$ cat config.mk
export PLATFORM = ihp-sg13g2
export DESIGN_NAME = yuv_upsample_csc
export DESIGN_NICKNAME = d
export VERILOG_FILES = /design/src/rtl/yuv_upsample_csc.sv
export SDC_FILE = /design/constraint.sdc
export NUM_CORES = 2
export LEC_CHECK = 0
export BUFFER_PORTS_ARGS = -buffer_cell sg13g2_buf_2
export CAP_MARGIN = 10
export CELL_PAD_IN_SITES_DETAIL_PLACEMENT = 2
export CELL_PAD_IN_SITES_GLOBAL_PLACEMENT = 2
export CORE_UTILIZATION = 37
export CTS_CLUSTER_DIAMETER = 120
export CTS_CLUSTER_SIZE = 6
export DETAILED_ROUTE_END_ITERATION = 16
export GPL_ROUTABILITY_DRIVEN = 0
export MAX_ROUTING_LAYER = Metal4
export PLACE_DENSITY_LB_ADDON = 0.1
export REMOVE_ABC_BUFFERS = 1
export SLEW_MARGIN = 10
export SYNTH_ARGS = -nofsm -noshare
export SYNTH_HDL_FRONTEND = slang
export SYNTH_SLANG_ARGS = --single-unit
$ cat constraint.sdc
create_clock -name Clock -period 4.3 [get_ports Clock]
set_input_delay 0.645 -clock Clock [delete_from_list [all_inputs] [get_ports Clock]]
set_output_delay 0.645 -clock Clock [all_outputs]
set_load 0.005 [all_outputs]
$ cat src/rtl/yuv_upsample_csc.sv
// Pixel-pair stream converter: chroma upsampling (6-tap or pass-through) then YUV->RGB.
// The window advances on each accepted or flushed pair; two register stages follow it.
module yuv_upsample_csc #(
  parameter int DATA_W    = 8,
  parameter int ROW_PAIRS = 160,
  parameter int ROWS      = 240
) (
  input  logic                  Clock,
  input  logic                  Resetn,
  input  logic                  start,
  input  logic                  mode_444,
  input  logic                  s_valid,
  output logic                  s_ready,
  input  logic [6*DATA_W-1:0]   s_data,
  output logic                  m_valid,
  input  logic                  m_ready,
  output logic [6*DATA_W-1:0]   m_data,
  output logic                  m_eol,
  output logic                  done
);
  localparam int CW = $clog2(ROW_PAIRS + 1);
  localparam int RW = $clog2(ROWS + 1);
  localparam int FW = DATA_W + 12;
  localparam int PW = 32 + 2 * (DATA_W - 8);

  localparam logic [2:0] S_IDLE    = 3'd0;
  localparam logic [2:0] S_PRIME   = 3'd1;
  localparam logic [2:0] S_STREAM  = 3'd2;
  localparam logic [2:0] S_FLUSH   = 3'd3;
  localparam logic [2:0] S_ROW_END = 3'd4;
  localparam logic [2:0] S_DONE    = 3'd5;

  localparam logic signed [FW-1:0] F21  = FW'(21);
  localparam logic signed [FW-1:0] F52  = FW'(52);
  localparam logic signed [FW-1:0] F159 = FW'(159);
  localparam logic signed [FW-1:0] F128 = FW'(128);
  localparam logic signed [PW-1:0] K_Y  = PW'(76284);
  localparam logic signed [PW-1:0] K_RV = PW'(104595);
  localparam logic signed [PW-1:0] K_GU = PW'(25624);
  localparam logic signed [PW-1:0] K_GV = PW'(53281);
  localparam logic signed [PW-1:0] K_BU = PW'(132251);
  localparam logic signed [PW-1:0] Y_OFF = PW'(16 << (DATA_W - 8));
  localparam logic signed [PW-1:0] C_OFF = PW'(1 << (DATA_W - 1));
  localparam logic signed [PW-1:0] MAXV  = PW'((1 << DATA_W) - 1);

  function automatic logic [DATA_W-1:0] clip(input logic signed [PW-1:0] x);
    logic [DATA_W-1:0] r;
    if (x[PW-1]) r = '0;
    else if (x > MAXV) r = MAXV[DATA_W-1:0];
    else r = x[DATA_W-1:0];
    return r;
  endfunction

  function automatic logic [DATA_W-1:0] fir6(input logic [DATA_W-1:0] a, b, c, d, e, f);
    logic signed [FW-1:0] acc;
    acc = F21 * $signed(FW'(a)) - F52 * $signed(FW'(b)) + F159 * $signed(FW'(c))
        + F159 * $signed(FW'(d)) - F52 * $signed(FW'(e)) + F21 * $signed(FW'(f)) + F128;
    return clip(PW'(acc >>> 8));
  endfunction

  function automatic logic [3*DATA_W-1:0] csc(input logic [DATA_W-1:0] yi, ui, vi);
    logic signed [PW-1:0] y, u, v;
    y = $signed(PW'(yi)) - Y_OFF;
    u = $signed(PW'(ui)) - C_OFF;
    v = $signed(PW'(vi)) - C_OFF;
    return {clip((K_Y * y + K_RV * v) >>> 16),
            clip((K_Y * y - K_GU * u - K_GV * v) >>> 16),
            clip((K_Y * y + K_BU * u) >>> 16)};
  endfunction

  logic [2:0]          state_q, state_d;
  logic [CW-1:0]       cnt_q, cnt_d;
  logic [RW-1:0]       row_q, row_d;
  logic                mode_q, mode_d;
  logic [DATA_W-1:0]   u_win_q [0:5];
  logic [DATA_W-1:0]   u_win_d [0:5];
  logic [DATA_W-1:0]   v_win_q [0:5];
  logic [DATA_W-1:0]   v_win_d [0:5];
  logic [4*DATA_W-1:0] dly_q [0:3];
  logic [4*DATA_W-1:0] dly_d [0:3];
  logic                win_vld_q, win_vld_d, win_eol_q, win_eol_d;
  logic [2*DATA_W-1:0] s1_y_q, s1_y_d;
  logic [DATA_W-1:0]   s1_ue_q, s1_ue_d, s1_ve_q, s1_ve_d, s1_uo_q, s1_uo_d, s1_vo_q, s1_vo_d;
  logic                s1_vld_q, s1_vld_d, s1_eol_q, s1_eol_d;
  logic [6*DATA_W-1:0] m_data_q, m_data_d;
  logic                m_valid_q, m_valid_d, m_eol_q, m_eol_d, done_q, done_d;

  logic                adv, accept, flush_step, step, fill;
  logic [DATA_W-1:0]   in_u, in_v;
  logic [4*DATA_W-1:0] in_dly;

  // The whole pipeline moves together whenever the output register can take a new value.
  assign adv        = !m_valid_q || m_ready;
  assign s_ready    = ((state_q == S_PRIME) || (state_q == S_STREAM)) && adv;
  assign accept     = s_valid && s_ready;
  assign flush_step = (state_q == S_FLUSH) && adv;
  assign step       = accept || flush_step;
  assign fill       = accept && (state_q == S_PRIME) && (cnt_q == '0);
  assign in_u       = s_data[4*DATA_W-1:3*DATA_W];
  assign in_v       = s_data[3*DATA_W-1:2*DATA_W];
  assign in_dly     = {s_data[6*DATA_W-1:4*DATA_W], s_data[2*DATA_W-1:0]};

  assign m_valid = m_valid_q;
  assign m_data  = m_data_q;
  assign m_eol   = m_eol_q;
  assign done    = done_q;

  // Next-state logic: sequencer, chroma window / luma delay, and the two pipeline stages.
  always_comb begin
    state_d   = state_q;
    cnt_d     = cnt_q;
    row_d     = row_q;
    mode_d    = mode_q;
    done_d    = 1'b0;
    win_vld_d = adv ? 1'b0 : win_vld_q;
    win_eol_d = adv ? 1'b0 : win_eol_q;
    // First pair of a row fills the window, so index clamping at the row start is implicit.
    for (int i = 0; i < 5; i++) begin
      u_win_d[i] = !step ? u_win_q[i] : (fill ? in_u : u_win_q[i+1]);
      v_win_d[i] = !step ? v_win_q[i] : (fill ? in_v : v_win_q[i+1]);
    end
    u_win_d[5] = accept ? in_u : u_win_q[5];
    v_win_d[5] = accept ? in_v : v_win_q[5];
    for (int i = 0; i < 3; i++) dly_d[i] = step ? dly_q[i+1] : dly_q[i];
    dly_d[3] = accept ? in_dly : dly_q[3];

    case (state_q)
      S_IDLE: begin
        if (start) begin
          state_d = S_PRIME;
          mode_d  = mode_444;
          cnt_d   = '0;
          row_d   = '0;
        end else begin
          state_d = S_IDLE;
        end
      end
      S_PRIME: begin
        if (accept) begin
          cnt_d   = cnt_q + CW'(1);
          state_d = (cnt_q == CW'(2)) ? S_STREAM : S_PRIME;
        end else begin
          state_d = S_PRIME;
        end
      end
      S_STREAM: begin
        if (accept) begin
          win_vld_d = 1'b1;
          if (cnt_q == CW'(ROW_PAIRS - 1)) begin
            state_d = S_FLUSH;
            cnt_d   = '0;
          end else begin
            cnt_d = cnt_q + CW'(1);
          end
        end else begin
          state_d = S_STREAM;
        end
      end
      S_FLUSH: begin
        if (flush_step) begin
          win_vld_d = 1'b1;
          if (cnt_q == CW'(2)) begin
            win_eol_d = 1'b1;
            state_d   = S_ROW_END;
            cnt_d     = '0;
          end else begin
            cnt_d = cnt_q + CW'(1);
          end
        end else begin
          state_d = S_FLUSH;
        end
      end
      S_ROW_END: begin
        if (row_q == RW'(ROWS - 1)) begin
          state_d = S_DONE;
        end else begin
          row_d   = row_q + RW'(1);
          state_d = S_PRIME;
        end
      end
      S_DONE: begin
        if (!win_vld_q && !s1_vld_q && adv) begin
          done_d  = 1'b1;
          state_d = S_IDLE;
        end else begin
          state_d = S_DONE;
        end
      end
      default: state_d = S_IDLE;
    endcase

    s1_vld_d  = adv ? win_vld_q : s1_vld_q;
    s1_eol_d  = adv ? win_eol_q : s1_eol_q;
    s1_y_d    = adv ? dly_q[0][4*DATA_W-1:2*DATA_W] : s1_y_q;
    s1_ue_d   = adv ? u_win_q[2] : s1_ue_q;
    s1_ve_d   = adv ? v_win_q[2] : s1_ve_q;
    s1_uo_d   = !adv ? s1_uo_q : (mode_q ? dly_q[0][2*DATA_W-1:DATA_W] :
                fir6(u_win_q[0], u_win_q[1], u_win_q[2], u_win_q[3], u_win_q[4], u_win_q[5]));
    s1_vo_d   = !adv ? s1_vo_q : (mode_q ? dly_q[0][DATA_W-1:0] :
                fir6(v_win_q[0], v_win_q[1], v_win_q[2], v_win_q[3], v_win_q[4], v_win_q[5]));
    m_valid_d = adv ? s1_vld_q : m_valid_q;
    m_eol_d   = adv ? s1_eol_q : m_eol_q;
    m_data_d  = (adv && s1_vld_q) ?
                {csc(s1_y_q[2*DATA_W-1:DATA_W], s1_ue_q, s1_ve_q),
                 csc(s1_y_q[DATA_W-1:0], s1_uo_q, s1_vo_q)} : m_data_q;
  end

  // State registers with asynchronous clear.
  always_ff @(posedge Clock or negedge Resetn) begin
    if (!Resetn) begin
      state_q   <= S_IDLE;
      cnt_q     <= '0;
      row_q     <= '0;
      mode_q    <= 1'b0;
      for (int i = 0; i < 6; i++) begin
        u_win_q[i] <= '0;
        v_win_q[i] <= '0;
      end
      for (int i = 0; i < 4; i++) dly_q[i] <= '0;
      win_vld_q <= 1'b0;
      win_eol_q <= 1'b0;
      s1_y_q    <= '0;
      s1_ue_q   <= '0;
      s1_ve_q   <= '0;
      s1_uo_q   <= '0;
      s1_vo_q   <= '0;
      s1_vld_q  <= 1'b0;
      s1_eol_q  <= 1'b0;
      m_data_q  <= '0;
      m_valid_q <= 1'b0;
      m_eol_q   <= 1'b0;
      done_q    <= 1'b0;
    end else begin
      state_q   <= state_d;
      cnt_q     <= cnt_d;
      row_q     <= row_d;
      mode_q    <= mode_d;
      for (int i = 0; i < 6; i++) begin
        u_win_q[i] <= u_win_d[i];
        v_win_q[i] <= v_win_d[i];
      end
      for (int i = 0; i < 4; i++) dly_q[i] <= dly_d[i];
      win_vld_q <= win_vld_d;
      win_eol_q <= win_eol_d;
      s1_y_q    <= s1_y_d;
      s1_ue_q   <= s1_ue_d;
      s1_ve_q   <= s1_ve_d;
      s1_uo_q   <= s1_uo_d;
      s1_vo_q   <= s1_vo_d;
      s1_vld_q  <= s1_vld_d;
      s1_eol_q  <= s1_eol_d;
      m_data_q  <= m_data_d;
      m_valid_q <= m_valid_d;
      m_eol_q   <= m_eol_d;
      done_q    <= done_d;
    end
  end
endmodule
; ---- After elaboration in Yosys (flattened, before gate mapping)
; Cells that the tools add are included.
[word_totals]
ff_bits = 347
in_bits = 54
output_inout_bits = 52
[op_classes]
addsub = 28
n_mul = 22
magnitude_cmp = 8
eq_ne = 15
n_mux = 57
reduce_logical = 22
[ops]
columns = op, n
row1 = two-way mux 8 bit, 35
row2 = multiplier 8 x 8 -> 16 bit (first input constant), 4
row3 = adder 27 x 28 -> 29 bit, 2
row4 = subtractor 28 x 26 -> 29 bit, 2
row5 = adder 27 x 27 -> 28 bit, 2
row6 = multiplier 19 x 9 -> 28 bit (first input constant), 2
row7 = subtractor 27 x 25 -> 28 bit, 2
row8 = multiplier 18 x 9 -> 27 bit (first input constant), 2
row9 = > comparator 13 x 9 -> 1 bit (second input constant), 4
row10 = multiplier 17 x 9 -> 26 bit (first input constant), 2
row11 = multiplier 5 x 8 -> 13 bit (first input constant), 4
row12 = multiplier 16 x 9 -> 25 bit (first input constant), 2
row13 = > comparator 12 x 9 -> 1 bit (second input constant), 4
row14 = multiplier 4 x 8 -> 12 bit (first input constant), 4
row15 = multiplier 13 x 9 -> 22 bit (first input constant), 2
row16 = adder 20 x 14 -> 20 bit, 2
row17 = adder 20 x 9 -> 20 bit (second input constant), 2
row18 = subtractor 19 x 15 -> 20 bit, 2
row19 = adder 18 x 17 -> 19 bit, 2
row20 = adder 15 x 17 -> 18 bit, 2
row21 = subtractor 8 x 8 -> 9 bit (second input constant), 4
row22 = one-hot mux 8 bit (4 select lines), 1
row23 = subtractor 13 x 14 -> 15 bit, 2
row24 = two-way mux 3 bit, 6
row25 = 24 further kinds, 56

; ---- Logic depth before layout (Yosys ltp)
[depth]
word_depth = 11
mapped_depth = 42
ltp_nobuf = 26

; ---- Least setup slack after synthesis
; OpenSTA, ideal clock, no wires.
[synth_path]
path_type = register to register
from = register s1_y_q[11]
to = register m_data_q[32] (netlist: m_data[32])
arrival_time_ns = 4.107
path_slack_ns = 0.074
stages_incl_launch_ff = 37
path_buffers = 10
synth_period_minus_slack_ns = 4.226
path_cell_list = dfrbpq_1 -> buf_2 -> inv_1 -> buf_2 -> mux2_1 -> a221oi_1 -> xnor2_1 -> a221oi_1 -> buf_1 -> nor3_2 -> or3_1 -> buf_2 -> and4_1 -> buf_2 -> nand2_1 -> o21ai_1 -> buf_2 -> xnor2_1 -> buf_4 -> mux2_1 -> mux2_1 -> nor4_1 -> nand2_1 -> xnor2_1 -> a21oi_1 -> a221oi_1 -> buf_4 -> a21oi_2 -> o21ai_1 -> a21o_1 -> buf_2 -> nand2_2 -> a21oi_1 -> xor2_1 -> buf_4 -> a21oi_2 -> a21o_1
[synth_between]
elab_chain_len = 7
[synth_lines]
columns = item, line_no
row1 = from (decl), 82  ; logic [2*DATA_W-1:0] s1_y_q, s1_y_d;
row2 = from (signal assigned), 245  ; s1_y_q <= s1_y_d;
row3 = subtractor 8 x 5 -> 9 bit *, 63  ; y = $signed(PW'(yi)) - Y_OFF;
row4 = multiplier 16 x 9 -> 25 bit *, 67  ; clip((K_Y * y - K_GU * u - K_GV * v) >>> 16),
row5 = subtractor 27 x 25 -> 28 bit *, 67
row6 = subtractor 28 x 26 -> 29 bit *, 67
row7 = > comparator 13 x 9 -> 1 bit, 49  ; else if (x > MAXV) r = MAXV[DATA_W-1:0];
row8 = two-way mux 8 bit, 49
row9 = two-way mux 8 bit *, 48  ; if (x[PW-1]) r = '0;
row10 = to (signal assigned), 252  ; m_data_q <= m_data_d;
row11 = to (decl), 85  ; logic [6*DATA_W-1:0] m_data_q, m_data_d;
; Mark *: on every way between the ends. The rest lies on a longest branch, timed or not.
; A chain may end at the register's enable or synchronous reset.

; ---- Worst setup path after layout
[layout_path]
from = register s1_y_q[13]
to = register m_data_q[38] (netlist: m_data[38])
; The elaborated chain is that of the path after synthesis.

==> reports/summary.txt <==
Fin. Hold Viols: 0
Final Max Tran Viols: 0
initial antenna violation count: 0
Via density: 6.51
vias: 86900
CTS H-tree lvls: 4
Seq/Total Area, Yosys: 13.8%
PnR worst setup slack: -792 ps
Num CTS Buffers: 80
arrival time worst endpoint: 5350 ps
# Taps: 0
Yosys reg bits: 347
gr ovfl total: 0
status: finished with violations
fin crit period: 5090 ps
Routed Wire Length: 452000 um
HP Class: reg2reg
max-fanout violation count: 1
CP bufs+invs: 13
cell area after layout: 147000 um2
CTS tree: done
clock sink count: 347
crit-path max cell delay: 260 ps
I/O Buffers: 105
final hold slack: 282 ps
Clk Latency, worst-skew pair: 380 ps
Starting Density: 37.1%
fin crit share: 118%
Synth top area share: 13.8%
DP Cell Count: 12600
RSZ-0062 raised after global routing: true
Synth Warn #: 1
Post-Layout Cell Count: 13400
Place WS: -610 ps
CTS root buf: buf_16
clock slew at reported path FFs: 20 ps
max-cap check violation count: 0
Crit Path Class: reg2reg
Remaining DRCs: 0
hpwl dp: 361000 um
nets@finish: 13400
share of cells above drive strength 1: 9.97%
first-pass GRT wire length: 658000 um
max_slew headroom: 63.7%
Max Fclk: 0.196 GHz
Setup crit end kind: register
Synth area leader: dfrbpq_1
worst path required time: 4550 ps
mean post-synth cell area: 11.2 um2
# setup viols final: 64
Post-Syn Instances: 11000
Slowest cell on crit path: a221oi_1
initial detailed-routing violation count: 5956
Metal3 WL post-DR: 188000 um
placed instance area: 135000 um2
measured slew at the worst slew-check pin: 911 ps
full die area: 374000 um2
failing checks: fanout limit, setup timing
startpoint type of the worst setup path: register
post-synth cell types: 41
clk_skew: 15.3 ps
area delta synth->final: 19.4%
largest net degree at the start of global routing: 17
Die Span Y: 611 um
Pre-antenna DRT Iters: 5
Rows: 152
most common cell in the netlist: o21ai_1
Overall Global Routing Usage: 20.1%
Crit path max-delay family: compound AO/OA/AOI/OAI gates
Final ANT Viol Nets: 0
Antenna Cells: 0
core footprint: 331000 um2
Main synth FF type: dfrbpq_1
Metal4 wire len: 23500 um
vias in the first global route: 88600
# IOs: 106
mapped cell area: 123000 um2
most frequent cells after synthesis: o21ai_1 (1206), buf_1 (1111), nand2_1 (1030)
synth top area cells: dfrbpq_1 (14%), xnor2_1 (12%), o21ai_1 (8.9%)
Bufs on Longest Clock Path: 3
wire length per cell: 33.8 um
Critical Path Fanout Max: 8
chip width: 611 um
WL Metal2: 241000 um
==> worst min-delay path, delay by kind of cell, from the launching register on <==
family	cells	cell delay (ps)
and+or+nand+nor	1	40
DFF	1	170
AOI/OAI and AO/OA	1	40
==> cell usage in the layout (no fill, tap or decap), types with 182 or more instances in the layout <==
| cell type | synthesis | final |
|---|---|---|
| a21o_1 | 277 | 270 |
| a21oi_1 | 796 | 699 |
| a221oi_1 | 343 | 343 |
| a22oi_1 | 298 | 298 |
| and2_1 | 253 | 246 |
| buf_1 | 1111 | 3059 |
| buf_2 | 299 | 633 |
| dfrbpq_1 | 347 | 318 |
| inv_1 | 358 | 353 |
| mux2_1 | 307 | 303 |
| nand2_1 | 1030 | 995 |
| nand2b_1 | 279 | 271 |
| nand3_1 | 395 | 395 |
| nor2_1 | 979 | 933 |
| nor2b_1 | 199 | 182 |
| nor3_1 | 278 | 231 |
| o21ai_1 | 1206 | 1206 |
| xnor2_1 | 993 | 993 |
| xor2_1 | 300 | 300 |
==> kinds of logic (layout without fill, tap and decap cells) <==
group / after synthesis / after routing / synth area share, %
simple gates: 4112 / 4112 / 28.8
compound gates: 2938 / 2938 / 24.6
buf+inv: 1958 / 4362 / 13.0
xor+xnor: 1293 / 1293 / 15.3
flops: 347 / 347 / 13.8
mux: 308 / 308 / 4.57
==> through the flow <==
step	setup TNS, ps	utilization [%]
final	-26810	44.3
after global routing	-46340	44.3
after CTS	-6230	43.4
after detailed placement	-26050	40.9
after global placement	-10240	40.9
after floorplan	-774990	-
==> state kept, by name (all words and copies together) (netlist names), 16 cells and up <==
name	count
m_data	48
v_win_q	48
u_win_q	48
s1_y_q	16
dly_q	128
==> final cells by class <==
type	count	area [um2]
Fill cell	24000	184000
Multi-Input combinational cell	8651	91400
Timing Repair Buffer	3901	32300
Sequential cell	347	17100
Clock buffer	82	3700
Inverter	367	2040
Clock inverter	12	94.3
==> path summary, 6_finish.rpt <==
path                                                end                    from  depth (start not counted)  slack (ps)
worst max-delay path             m_data[38]$_DFFE_PN0P_  s1_y_q[13]$_DFFE_PN0P_                         38        -790
max in group asynchronous       v_win_q[43]$_DFFE_PN0P_                  Resetn                          5        2470
worst min register to register    s1_y_q[9]$_DFFE_PN0P_  dly_q[121]$_DFFE_PN0P_                          2         280
min in group asynchronous         dly_q[52]$_DFFE_PN0P_                  Resetn                          1         720
worst min-delay path              s1_y_q[9]$_DFFE_PN0P_  dly_q[121]$_DFFE_PN0P_                          2         280
worst max register to register   m_data[38]$_DFFE_PN0P_  s1_y_q[13]$_DFFE_PN0P_                         38        -790
==> timing repair <==
item	in CTS	in global routing
hold buffers	0	0
gates resized for setup	331	278
pin swaps	423	410
setup buffers	403	292
endpoints found under the setup margin	64	64
==> per-layer routing <==
metal | up-vias | part of all wire, % | track usage [%]
Metal1 | 42100 | - | -
Metal2 | 42100 | 53 | 36.8
Metal5 | - | 0 | -
Metal4 | 0 | 5.2 | 0.783
Metal3 | 2758 | 41 | 22.3
Power is left out: the tool's default activity adds up to more than one toggle a clock period on the data nets, which glitch-free logic cannot reach.
